===== src/rtl/sc_speed_scheduler.sv =====
// sc_speed_scheduler: lane-speed scheduler for the Frogger datapath.
// Emits a one-cycle movement tick per lane, with each lane running at its own
// period. An IDLE/RUN/PAUSE FSM sequences the block, and the lane periods
// shorten as the level rises.
//
// Ports:
//   SC_SPEEDSCHED_CLOCK_50        system clock
//   SC_SPEEDSCHED_RESET_InLow     async active-low reset
//   SC_SPEEDSCHED_start_In        pulse: (re)start a run at level 0
//   SC_SPEEDSCHED_stop_In         pulse: stop and return to IDLE
//   SC_SPEEDSCHED_pause_In        level: freeze counters while high
//   SC_SPEEDSCHED_levelup_In      pulse: advance one level (RUN/PAUSE only)
//   SC_SPEEDSCHED_lanemask_InBUS  per-lane enable
//   SC_SPEEDSCHED_tick_OutBUS     per-lane one-cycle tick
//   SC_SPEEDSCHED_level_OutBUS    current level
//   SC_SPEEDSCHED_period_OutBUS   current lane-0 period P
//   SC_SPEEDSCHED_running_Out     high while in RUN
module sc_speed_scheduler #(
    parameter int unsigned          LANES       = 4,
    parameter int unsigned          DATAWIDTH   = 24,
    parameter int unsigned          LEVELWIDTH  = 4,
    parameter logic [DATAWIDTH-1:0] BASE_PERIOD = 24'hFBC520,
    parameter logic [DATAWIDTH-1:0] LEVEL_STEP  = 24'd1000000,
    parameter logic [DATAWIDTH-1:0] MIN_PERIOD  = 24'd2000000,
    parameter logic [DATAWIDTH-1:0] LANE_OFFSET = 24'd250000
) (
    input  logic                  SC_SPEEDSCHED_CLOCK_50,
    input  logic                  SC_SPEEDSCHED_RESET_InLow,
    input  logic                  SC_SPEEDSCHED_start_In,
    input  logic                  SC_SPEEDSCHED_stop_In,
    input  logic                  SC_SPEEDSCHED_pause_In,
    input  logic                  SC_SPEEDSCHED_levelup_In,
    input  logic [LANES-1:0]      SC_SPEEDSCHED_lanemask_InBUS,
    output logic [LANES-1:0]      SC_SPEEDSCHED_tick_OutBUS,
    output logic [LEVELWIDTH-1:0] SC_SPEEDSCHED_level_OutBUS,
    output logic [DATAWIDTH-1:0]  SC_SPEEDSCHED_period_OutBUS,
    output logic                  SC_SPEEDSCHED_running_Out
);

    // Wide enough for level*step + min without overflow.
    localparam int unsigned PW = DATAWIDTH + LEVELWIDTH + 1;
    localparam logic [LEVELWIDTH-1:0] LEVEL_MAX = '1;

    typedef enum logic [1:0] {IDLE, RUN, PAUSE} state_t;

    logic clk, rst_n, start, stop, pause, levelup;
    logic [LANES-1:0] mask;

    assign clk     = SC_SPEEDSCHED_CLOCK_50;
    assign rst_n   = SC_SPEEDSCHED_RESET_InLow;
    assign start   = SC_SPEEDSCHED_start_In;
    assign stop    = SC_SPEEDSCHED_stop_In;
    assign pause   = SC_SPEEDSCHED_pause_In;
    assign levelup = SC_SPEEDSCHED_levelup_In;
    assign mask    = SC_SPEEDSCHED_lanemask_InBUS;

    state_t                state_q, state_d;
    logic [DATAWIDTH-1:0]  cnt_q [LANES];
    logic [DATAWIDTH-1:0]  cnt_d [LANES];
    logic [DATAWIDTH-1:0]  lane_limit [LANES];
    logic [LEVELWIDTH-1:0] level_q, level_d;
    logic [DATAWIDTH-1:0]  period_q, period_d;
    logic [LANES-1:0]      tick_q, tick_d;
    logic                  running_q;
    logic                  advance;
    logic                  level_ok;
    logic [PW-1:0]         next_dec;

    // Lane-0 period for a given level: BASE - lvl*STEP, floored at MIN.
    function automatic logic [DATAWIDTH-1:0] period_of(input logic [LEVELWIDTH-1:0] lvl);
        logic [PW-1:0] dec;
        dec = PW'(lvl) * PW'(LEVEL_STEP);
        if (dec + PW'(MIN_PERIOD) > PW'(BASE_PERIOD)) begin
            period_of = MIN_PERIOD;
        end else begin
            period_of = DATAWIDTH'(PW'(BASE_PERIOD) - dec);
        end
    endfunction

    // A level-up is allowed only if the next level still meets the period floor.
    always_comb begin
        next_dec = (PW'(level_q) + PW'(1)) * PW'(LEVEL_STEP);
        level_ok = (next_dec + PW'(MIN_PERIOD) <= PW'(BASE_PERIOD)) && (level_q != LEVEL_MAX);
    end

    // Terminal count per lane: Pi - 1, with Pi = P - i*OFFSET.
    always_comb begin
        for (int i = 0; i < LANES; i++) begin
            lane_limit[i] = period_q - DATAWIDTH'(i * LANE_OFFSET) - DATAWIDTH'(1);
        end
    end

    // FSM state register.
    always_ff @(posedge clk or negedge rst_n) begin
        if (!rst_n) begin
            state_q <= IDLE;
        end else begin
            state_q <= state_d;
        end
    end

    // Next state, level and lane counters; stop > start > pause.
    always_comb begin
        state_d = state_q;
        level_d = level_q;
        tick_d  = '0;
        advance = 1'b0;
        for (int i = 0; i < LANES; i++) begin
            cnt_d[i] = cnt_q[i];
        end

        if (stop) begin
            state_d = IDLE;
            level_d = '0;
            for (int i = 0; i < LANES; i++) cnt_d[i] = '0;
        end else if (start) begin
            state_d = RUN;
            level_d = '0;
            for (int i = 0; i < LANES; i++) cnt_d[i] = '0;
        end else begin
            case (state_q)
                RUN, PAUSE: begin
                    state_d = pause ? PAUSE : RUN;
                    // Count only on cycles that land in RUN, so no tick can appear in PAUSE.
                    advance = !pause;
                    if (levelup && level_ok) begin
                        level_d = level_q + LEVELWIDTH'(1);
                    end
                end
                IDLE:    state_d = IDLE;
                default: state_d = IDLE;
            endcase
        end

        if (advance) begin
            for (int i = 0; i < LANES; i++) begin
                if (!mask[i]) begin
                    cnt_d[i] = '0;
                end else if (cnt_q[i] >= lane_limit[i]) begin
                    // >= so a period shortened below the count wraps immediately.
                    cnt_d[i]  = '0;
                    tick_d[i] = 1'b1;
                end else begin
                    cnt_d[i] = cnt_q[i] + DATAWIDTH'(1);
                end
            end
        end

        period_d = period_of(level_d);
    end

    // Datapath and output registers.
    always_ff @(posedge clk or negedge rst_n) begin
        if (!rst_n) begin
            for (int i = 0; i < LANES; i++) cnt_q[i] <= '0;
            level_q   <= '0;
            period_q  <= BASE_PERIOD;
            tick_q    <= '0;
            running_q <= 1'b0;
        end else begin
            for (int i = 0; i < LANES; i++) cnt_q[i] <= cnt_d[i];
            level_q   <= level_d;
            period_q  <= period_d;
            tick_q    <= tick_d;
            running_q <= (state_d == RUN);
        end
    end

    assign SC_SPEEDSCHED_tick_OutBUS   = tick_q;
    assign SC_SPEEDSCHED_level_OutBUS  = level_q;
    assign SC_SPEEDSCHED_period_OutBUS = period_q;
    assign SC_SPEEDSCHED_running_Out   = running_q;

endmodule


===== config.mk =====
export PLATFORM = asap7
export DESIGN_NAME = sc_speed_scheduler
export DESIGN_NICKNAME = d
export VERILOG_FILES = /design/src/rtl/sc_speed_scheduler.sv
export SDC_FILE = /design/constraint.sdc
export NUM_CORES = 1
export LEC_CHECK = 0
export BUFFER_PORTS_ARGS = -buffer_cell BUFx2_ASAP7_75t_R
export CAP_MARGIN = 20
export CORE_ASPECT_RATIO = 1.4
export CORE_MARGIN = 1
export CORE_UTILIZATION = 56
export CORNER = TC
export CTS_BUF_LIST = BUFx16f_ASAP7_75t_R
export DETAILED_ROUTE_END_ITERATION = 12
export PLACE_DENSITY_LB_ADDON = 0.2
export RECOVER_POWER = 25
export SLEW_MARGIN = 0
export SYNTH_ARGS = -nofsm -noshare
export SYNTH_HDL_FRONTEND = slang
export SYNTH_SLANG_ARGS = --single-unit

===== constraint.sdc =====
# times in ps, capacitances in fF
create_clock -name SC_SPEEDSCHED_CLOCK_50 -period 565 [get_ports SC_SPEEDSCHED_CLOCK_50]
set_input_delay 28.25 -clock SC_SPEEDSCHED_CLOCK_50 [delete_from_list [all_inputs] [get_ports SC_SPEEDSCHED_CLOCK_50]]
set_output_delay 28.25 -clock SC_SPEEDSCHED_CLOCK_50 [all_outputs]
set_load 0.5 [all_outputs]

==> results of run 1 <==
-- repair_timing --
item / in CTS / in global routing
hold buffers: 6 / 1
setup buffers: 0 / 0
endpoints found under the hold margin: 13 / 1
-- cells in the mapped netlist, types with 21 or more instances --
| library cell | number |
|---|---|
| AND2x2 | 53 |
| AND3x1 | 72 |
| AO21x1 | 145 |
| AO221x1 | 29 |
| AO32x1 | 24 |
| AOI21x1 | 21 |
| BUFx2 | 67 |
| DFFASRHQNx1 | 125 |
| INVx1 | 153 |
| NAND2x1 | 30 |
| NOR2x1 | 56 |
| OA211x2 | 21 |
| OA21x2 | 51 |
| OAI21x1 | 21 |
| OR2x2 | 33 |
| OR3x1 | 51 |
| OR4x1 | 21 |
| XNOR2x2 | 74 |
-- through the flow --
step	setup slack, ps	utilization [%]	power [mW]
after floorplan	62.8	-	0.202
after global placement	44.9	60.4	0.214
after detailed placement	40.5	60.4	0.215
after CTS	37.4	63.1	0.559
after global routing	19.7	63.0	0.572
final	29.4	63.0	0.557
-- kinds of logic after synthesis --
| logic type | after synthesis |
|---|---|
| compound gates | 374 |
| xor+xnor | 81 |
| fa+ha+maj | 7 |
| buf+inv | 224 |
| flops | 125 |
| other cells | 2 |
| simple gates | 365 |
-- worst max-delay path, cell delays in order (launching register included) --
cell and delay [ps]:
DFFASRHQNx1 95, BUFx3 42, OR4x1 42, AO21x1 36
OA211x2 44, OR3x1 32, AND5x1 34, NAND3x1 21
AO211x2 30, AND3x1 28, BUFx6f 31, AND5x1 47
AO21x1 17
-- registers in the layout, indices dropped and copies added (netlist names) --
signal                       count
cnt_q                           96
SC_SPEEDSCHED_period_OutBUS     19
SC_SPEEDSCHED_level_OutBUS       4
SC_SPEEDSCHED_tick_OutBUS        4
SC_SPEEDSCHED_running_Out        1
state_q                          1
-- where the power goes --
group	switching, mW	total [mW]	internal (mW)
combinational	0.0353	0.0591	0.0236
clock	0.130	0.344	0.214
sequential	0.00150	0.154	0.152
total	0.167	0.557	0.390
-- how the worst max path moves through the flow --
stage / to / startpoint / cells past startpoint
detailed placement: cnt_q[95] / cnt_q[72] / 10
finish: cnt_q[30] / SC_SPEEDSCHED_period_OutBUS[15] / 12
CTS: cnt_q[95] / cnt_q[72] / 10
global placement: cnt_q[95] / cnt_q[72] / 10
global route: cnt_q[30] / SC_SPEEDSCHED_period_OutBUS[15] / 12
floorplan: cnt_q[95] / cnt_q[72] / 10
-- final cells by class --
| class | count | area (um2) | share of cell area, % |
|---|---|---|---|
| multi-input combinational | 827 | 90.0 | 54.1 |
| tap | 142 | 4.14 | 2.49 |
| inverter | 153 | 6.69 | 4.02 |
| sequential | 125 | 47.4 | 28.5 |
| tie | 130 | 5.69 | 3.42 |
| clock buffer | 17 | 5.45 | 3.28 |
| clock inverter | 14 | 1.01 | 0.604 |
| timing repair buffer | 74 | 6.11 | 3.67 |
-- routing by layer --
layer  global-route usage, %  wire, um
M2                      23.2      1040
M4                      2.37       238
M5                      2.69        56
M3                      26.0      1780
M6                         0         0
M7                         0         0
-- cells in the final DEF (no fill, tap or decap), types with 18 or more instances in the layout --
cell	n
XNOR2x2	74
OA211x2	21
OAI21x1	21
AO22x1	18
OA21x2	51
AO32x1	24
AND3x1	72
AOI21x1	21
OR3x1	51
NAND2x1	30
BUFx3	24
DFFASRHQNx1	125
OR2x2	33
BUFx2	45
AO221x1	29
AO21x1	145
NOR2x1	56
AND2x2	53
TIEHIx1	125
INVx1	155
OR4x1	21
==> out/metrics.yaml, run 1 <==
synthesis:
  yosys.area.top_type: "DFFASRHQNx1"
  ys_top_cells_by_area: "DFFASRHQNx1, AO21x1, XNOR2x2"
  ys_ff_latch: 125
  synth_fa_ha_area_share_pct: 0.615
  netlist.area_leader.share_pct: 31.7
  synth_warnings: 1
  synthArstFlopShare_pct: 100
  postSynthAreaPerCell_um2: 0.127
  synthFlopType: "DFFASRHQNx1"
  syn-cell-area_um2: 149
  synth_xor_area_share_pct: 8.70
  synth_comb_area_leader: "compound AO/OA/AOI/OAI gates"
  synth-simple-area-share_pct: 22.6
  synth.distinct_cells: 39
  synth_cells: 1178
  synth_compound_area_share_pct: 28.3
  synth.yosys.seq_area_share_pct: 31.7
timing:
  tns_ps: 0
  slew_headroom_pct: -1.00
  slew_violations: 35
  skew_ps: 17.0
  hold_ws_ps: 2.54
  worst_pin_slew_ps: 323
  period_needed_ps: 536
  post-route-period-util_pct: 94.8
  setup_viol: 0
  hold_viol: 0
  rsz0062_at_grt: "false"
  fmax_ghz: 1.87
layout:
  finalInstanceArea_um2: 166
  fill_cells: 1474
  nets: 1338
  drive_above_1_share_pct: 27.9
  diodes: 0
  final_cells: 1482
  area_delta_synth_final_pct: 11.4
setup_path:
  r2r_start: "SC_SPEEDSCHED_period_OutBUS[15]"
  setup.worst_path.start_class: "flop"
  worst-endpoint-required_ps: 608
  end_kind: "flop"
  arrival_ps: 578
  rr_worst_depth: 12
  r2r_end: "cnt_q[30]"
  path_class: "reg -> reg"
  ff2ff_setup_slack_ps: 29
  path_max_fanout: 41
placement:
  hpwlAfterDp_um: 2270
  globalplace.congestion: 0.580
  placed_area_um2: 160
  placed_cells: 1444
  io_buffers: 37
clock_tree:
  htreeDepth: 4
  clk_latency_ps: 71
  post_cts_resized: 0
  clk_pin_slew_ps: 11
  numCtsBuffers: 17
  cts_tree: "built"
  clkSinkCount: 125
  clock_path_buffers: 2
  root_buffer: "BUFx16f"
pwr:
  leakage_nw: 147
  ir_drop_uv: 2780
  power_density_nw_per_um2: 3340
detailed_routing:
  vias: 11300
  vias_per_cell: 7.62
  wire_per_inst_um: 2.10
  firstDrtPassIters: 4
  drtAntennaViolNets: 0
  drtIter0Drc: 274
  drt_wl_total_um: 3110
  drc: 0
flow_run:
  cap_violations: 0
floorplan:
  die_x_um: 15.8
  initial_core_util_pct: 56.6
  die-area_um2: 337
  rows: 71
  core_area_um2: 264
  pin_count: 43
  die-height_um: 21.3
global_route:
  grt_util_all_layers_pct: 11.3
  grt_max_degree: 94
  grt_overflow: 0
  grt_first_pass_wirelength_um: 4910
  first_global_vias: 10200
worst_hold_path:
  min-delay-path-class: "in -> reg"
  min_to: "SC_SPEEDSCHED_tick_OutBUS[3]"
  hold_start: "SC_SPEEDSCHED_lanemask_InBUS[3]"
  whs_path_depth: 4
outcome:
  violations: "max-slew violations"
  status: "finished, violations left"
(Power assumes the default switching activity.)
==> run 2, diff against run 1 <==
--- a/config.mk
+++ b/config.mk
@@ -7,7 +7,7 @@
 export LEC_CHECK = 0
 export BUFFER_PORTS_ARGS = -buffer_cell BUFx2_ASAP7_75t_R
 export CAP_MARGIN = 20
-export CORE_ASPECT_RATIO = 1.4
+export CORE_ASPECT_RATIO = 0.5
 export CORE_MARGIN = 1
 export CORE_UTILIZATION = 56
 export CORNER = TC
==> run 2 against run 1 <==
Against the previous run:
- the run still ends with max-slew violations unresolved
- register-to-register slack is essentially flat
- via count grew 2.7%
- hold slack gained 6.1 ps
- non-clock buffer count grew 2
- first-iteration DRC count grew 46%
- largest power group unchanged
==> out/metrics.yaml, run 2 (synthesized netlist as in run 1, its figures left out) <==
placement:
  hpwlAfterDp_um: 2250
  globalplace.congestion: 0.605
  io_buffers: 37
  placed_cells: 1390
setup_path:
  arrival_ps: 577
  setup.worst_path.start_class: "flop"
  worst-endpoint-required_ps: 607
  cp-startpoint: "SC_SPEEDSCHED_period_OutBUS[14]"
  rr_worst_depth: 11
  r2r_start: "SC_SPEEDSCHED_period_OutBUS[14]"
  path_class: "reg -> reg"
  ff2ff_setup_slack_ps: 29
  r2r_end: "cnt_q[59]"
  end_kind: "flop"
  path_max_fanout: 32
layout:
  diodes: 0
  final_core_util_pct: 63.2
  final_cells: 1427
  drive_above_1_share_pct: 28.2
  area_delta_synth_final_pct: 10.6
  nets: 1340
  fill_cells: 1399
  largest_reg_flops: 96
  final_common_cell: "INVx1"
  regMostFlops: "cnt_q"
  mostFrequentLayoutCells: "INVx1, AO21x1, DFFASRHQNx1, TIEHIx1, XNOR2x2"
detailed_routing:
  wire_per_inst_um: 2.12
  drc: 0
  vias: 11600
  drtIter0Drc: 401
  firstDrtPassIters: 6
  vias_per_cell: 8.13
  drtAntennaViolNets: 0
  drt_wl_total_um: 3020
clock_tree:
  htreeDepth: 4
  ctsHoldBuffers: 5
  clk_latency_ps: 64
  clkSinkCount: 125
  post_cts_resized: 0
  root_buffer: "BUFx16f"
  clk_pin_slew_ps: 12
  cts_setup_buffers: 0
  numCtsBuffers: 17
  clock_path_buffers: 2
  cts_tree: "built"
worst_hold_path:
  hold_start: "SC_SPEEDSCHED_lanemask_InBUS[2]"
  min_to: "SC_SPEEDSCHED_tick_OutBUS[2]"
  min-delay-path-class: "in -> reg"
  whs_path_depth: 3
pwr:
  power_density_nw_per_um2: 3410
  ir_drop_uv: 2420
  leakage_nw: 149
  total_power_mw: 0.564
timing:
  slew_violations: 79
  hold_viol: 0
  skew_ps: 8.10
  setup_viol: 0
  rsz0062_at_grt: "false"
  worst_pin_slew_ps: 383
  slew_headroom_pct: -19.7
  period_needed_ps: 536
  tns_ps: 0
  post-route-period-util_pct: 94.8
  fmax_ghz: 1.87
outcome:
  violations: "max-slew violations"
  status: "finished, violations left"
floorplan:
  core_area_um2: 261
  initial_core_util_pct: 57.1
  die-area_um2: 340
  pin_count: 43
  rows: 42
  die-height_um: 13.5
  die_x_um: 25.1
global_route:
  grt_max_degree: 79
  grt_overflow: 0
  grt_first_pass_wirelength_um: 4870
  first_global_vias: 10300
  grt_util_all_layers_pct: 10.9
flow_run:
  cap_violations: 0
==> run 2: critical path, cell delays in order (launching register included) <==
cell and delay [ps]:
DFFASRHQNx1 83, BUFx3 46, OR4x1 51, AO21x1 52, OA211x2 56, NOR2x1 15
AO221x1 27, OA221x2 26, AND3x1 45, BUFx6f 37, AND5x1 46, AO21x1 17
==> run 2: layer usage <==
layer / GRT usage, % / vias to the layer above / wire [um]
M1: - / 4358 / -
M4: 2.47 / 60 / 319
M2: 26.8 / 6481 / 1190
M5: 1.91 / 2 / 44
M6: 0 / 2 / 0
M3: 21.8 / 696 / 1470
M7: 0 / - / 0
==> run 2: worst max-delay path by stage <==
stage,endpoint,slack [ps],cells after the start
floorplan,cnt_q[95],63,10
global placement,cnt_q[81],47,12
detailed placement,cnt_q[59],41,11
CTS,cnt_q[81],34,12
global route,cnt_q[59],14,11
finish,cnt_q[59],29,11
==> run 2: power breakdown <==
group	internal (mW)	switching (mW)	leakage [nW]
combinational	0.0232	0.0341	120
clock	0.216	0.135	10.1
sequential	0.152	0.00239	18.3
==> run 2: stage by stage <==
step,instance area [um2],setup WS (ps),hold slack (ps)
floorplan,155,62.8,1.58
global placement,158,46.9,49.5
detailed placement,158,41.3,49.8
CTS,165,34.5,4.20
global route,165,14.5,8.24
finish,165,29.2,8.63
==> run 2: area by class of cell <==
cell class / count / area (um2) / area share, %
repair buffers: 76 / 6.39 / 3.86
tie cells: 130 / 5.69 / 3.44
inverters: 153 / 6.69 / 4.05
flip-flops and latches: 125 / 47.4 / 28.7
well taps: 84 / 2.45 / 1.48
clock buffers: 17 / 5.45 / 3.30
clock inverters: 15 / 1.22 / 0.741
multi-input cells: 827 / 90.0 / 54.4
==> run 3, diff against run 2 <==
--- a/config.mk
+++ b/config.mk
@@ -7,9 +7,11 @@
 export LEC_CHECK = 0
 export BUFFER_PORTS_ARGS = -buffer_cell BUFx2_ASAP7_75t_R
 export CAP_MARGIN = 20
+export CELL_PAD_IN_SITES_DETAIL_PLACEMENT = 1
+export CELL_PAD_IN_SITES_GLOBAL_PLACEMENT = 1
 export CORE_ASPECT_RATIO = 0.5
 export CORE_MARGIN = 1
-export CORE_UTILIZATION = 56
+export CORE_UTILIZATION = 51
 export CORNER = TC
 export CTS_BUF_LIST = BUFx16f_ASAP7_75t_R
 export DETAILED_ROUTE_END_ITERATION = 12
==> run 3 against run 2 <==
Against the previous run:
- utilization down 5.3 points
- setup slack worse by 7.8 ps
- via count grew 2.2%
- die area rose by 8.7%
- routed wire length rose by 14%
- the flow still finishes with violations (max-slew violations)
- sequential cell count unchanged
- maximum frequency decreased by 1.4%
- sequential share of layout area shrank 0.15 points
- hold slack got worse by 4.6 ps
- sequential power about the same
==> out/metrics.yaml, run 3 (synthesized netlist as in run 1, its figures left out) <==
floorplan:
  initial_core_util_pct: 52.1
  core_area_um2: 287
  rows: 44
  die-area_um2: 369
  pin_count: 43
  die-height_um: 14.1
  die_x_um: 26.2
global_route:
  grt_use_m2_pct: 27.0
  grt_overflow: 0
  grt_max_degree: 80
  grt_first_pass_wirelength_um: 5450
  m3_usage_pct: 24.5
  m4_usage_pct: 2.37
  grt_util_all_layers_pct: 11.6
  busiest_layer: "M2"
  first_global_vias: 11000
outcome:
  status: "finished, violations left"
  violations: "max-slew violations"
layout:
  largest_reg_flops: 96
  regMostFlops: "cnt_q"
  area_delta_synth_final_pct: 11.2
  diodes: 0
  final_core_util_pct: 57.9
  mostFrequentLayoutCells: "INVx1, AO21x1, DFFASRHQNx1, TIEHIx1, XNOR2x2"
  final_common_cell: "INVx1"
  drive_above_1_share_pct: 28.3
  nets: 1342
setup_path:
  rr_worst_depth: 11
  arrival_ps: 596
  crit_buf_inv: 1
  end_kind: "flop"
  path_max_fanout: 23
  ff2ff_setup_slack_ps: 21
  path_class: "reg -> reg"
  slowest_delay_ps: 86
  r2r_start: "SC_SPEEDSCHED_period_OutBUS[7]"
  crit_slowest_cell: "DFFASRHQNx1"
  setup.worst_path.start_class: "flop"
  crit_chain: "OA31x2 > AO21x1 > OA211x2 > XNOR2x2 > AO221x1 > OR4x1 > OA211x2 > AND4x1 > BUFx3 > AND3x1 > AO221x1"
  path_delay_family: "compound AO/OA/AOI/OAI gates"
  r2r_end: "cnt_q[4]"
  worst-endpoint-required_ps: 618
placement:
  globalplace.congestion: 0.590
  io_buffers: 37
  hpwlAfterDp_um: 2570
detailed_routing:
  vias_per_cell: 8.27
  drtAntennaViolNets: 0
  drtIter0Drc: 308
  drt_wl_total_um: 3450
  drc: 0
  wire_per_inst_um: 2.41
  vias: 11900
  firstDrtPassIters: 4
timing:
  slew_violations: 80
  slew_headroom_pct: -26.2
  worst_pin_slew_ps: 404
  rsz0062_at_grt: "false"
  fmax_ghz: 1.84
  tns_ps: 0
  post-route-period-util_pct: 96.2
  period_needed_ps: 544
  hold_ws_ps: 4.05
  setup_viol: 0
  hold_viol: 0
  skew_ps: 7.79
pwr:
  ir_drop_uv: 2710
  total_power_mw: 0.577
  leakage_nw: 149
  power_density_nw_per_um2: 3480
clock_tree:
  cts_tree: "built"
  clk_latency_ps: 63
  root_buffer: "BUFx16f"
  clk_pin_slew_ps: 12
  clock_path_buffers: 2
  numCtsBuffers: 17
  htreeDepth: 4
  clkSinkCount: 125
worst_hold_path:
  whs_path_depth: 3
  hold_start: "SC_SPEEDSCHED_lanemask_InBUS[1]"
  min-delay-path-class: "in -> reg"
  min_to: "SC_SPEEDSCHED_tick_OutBUS[1]"
flow_run:
  cap_violations: 0
-- run 3: cell types whose count changed in the layout (fill, tap and decap cells not counted) --
cell          change
CKINVDCx6p67      +1
INVx5             -3
BUFx3             +2
INVx2             -4
INVx3             +2
INVx4             +1
INVx6             +2
CKINVDCx5p33      +1
-- run 3: worst reg2reg max path, delay by kind of cell (launching register included) --
kind	cells	stage delay, ps
AO/OA/AOI/OAI	6	253
AND/OR/NAND/NOR	3	111
flip-flops	1	86
buffers and inverters	1	47
XOR/XNOR	1	38
-- run 3: routing by layer --
| metal | wire length (um) | vias up |
|---|---|---|
| M1 | - | 4362 |
| M2 | 1320 | 6822 |
| M3 | 1770 | 618 |
| M4 | 305 | 55 |
| M5 | 53 | 0 |
| M6 | 0 | 0 |
| M7 | 0 | - |
-- run 3: how the worst max path moves through the flow --
stage | depth (start not counted) | endpoint | slack [ps] | from
2_1_floorplan | 10 | cnt_q[95] | 63 | cnt_q[72]
3_5_place_dp | 10 | cnt_q[95] | 28 | cnt_q[72]
4_1_cts | 11 | cnt_q[59] | 28 | SC_SPEEDSCHED_period_OutBUS[16]
5_1_grt | 11 | cnt_q[59] | 6 | SC_SPEEDSCHED_period_OutBUS[16]
6_report | 11 | cnt_q[4] | 21 | SC_SPEEDSCHED_period_OutBUS[7]
3_3_place_gp | 10 | cnt_q[95] | 38 | cnt_q[72]
-- run 3: where the power goes --
part           internal (mW)  switching [mW]  leakage, nW
logic                 0.0236          0.0356          120
clock network          0.219           0.145         10.4
registers              0.152         0.00209         18.3
-- run 3: timing repair --
action                    CTS  global route
resized for setup           0             0
setup buffers               0             0
hold buffers                5             0
hold endpoints to repair    3             0
-- run 3: layout make-up --
cell class | count | area [um2]
Tie cell | 130 | 5.69
Timing Repair Buffer | 78 | 6.56
Sequential cell | 125 | 47.4
Tap cell | 88 | 2.57
Inverter | 153 | 6.69
Multi-Input combinational cell | 827 | 90.0
Fill cell | 2077 | 121
Clock inverter | 15 | 1.82
Clock buffer | 17 | 5.45
-- run 3: per-stage QoR --
stage          cell area [um2]  setup WS, ps  cells
3_5_place_dp               159          27.8   1396
3_3_place_gp               159          38.3   1396
6_report                   166          21.4   1433
4_1_cts                    166          27.6   1433
2_1_floorplan              155          62.8   1306
5_1_grt                    166          6.31   1433
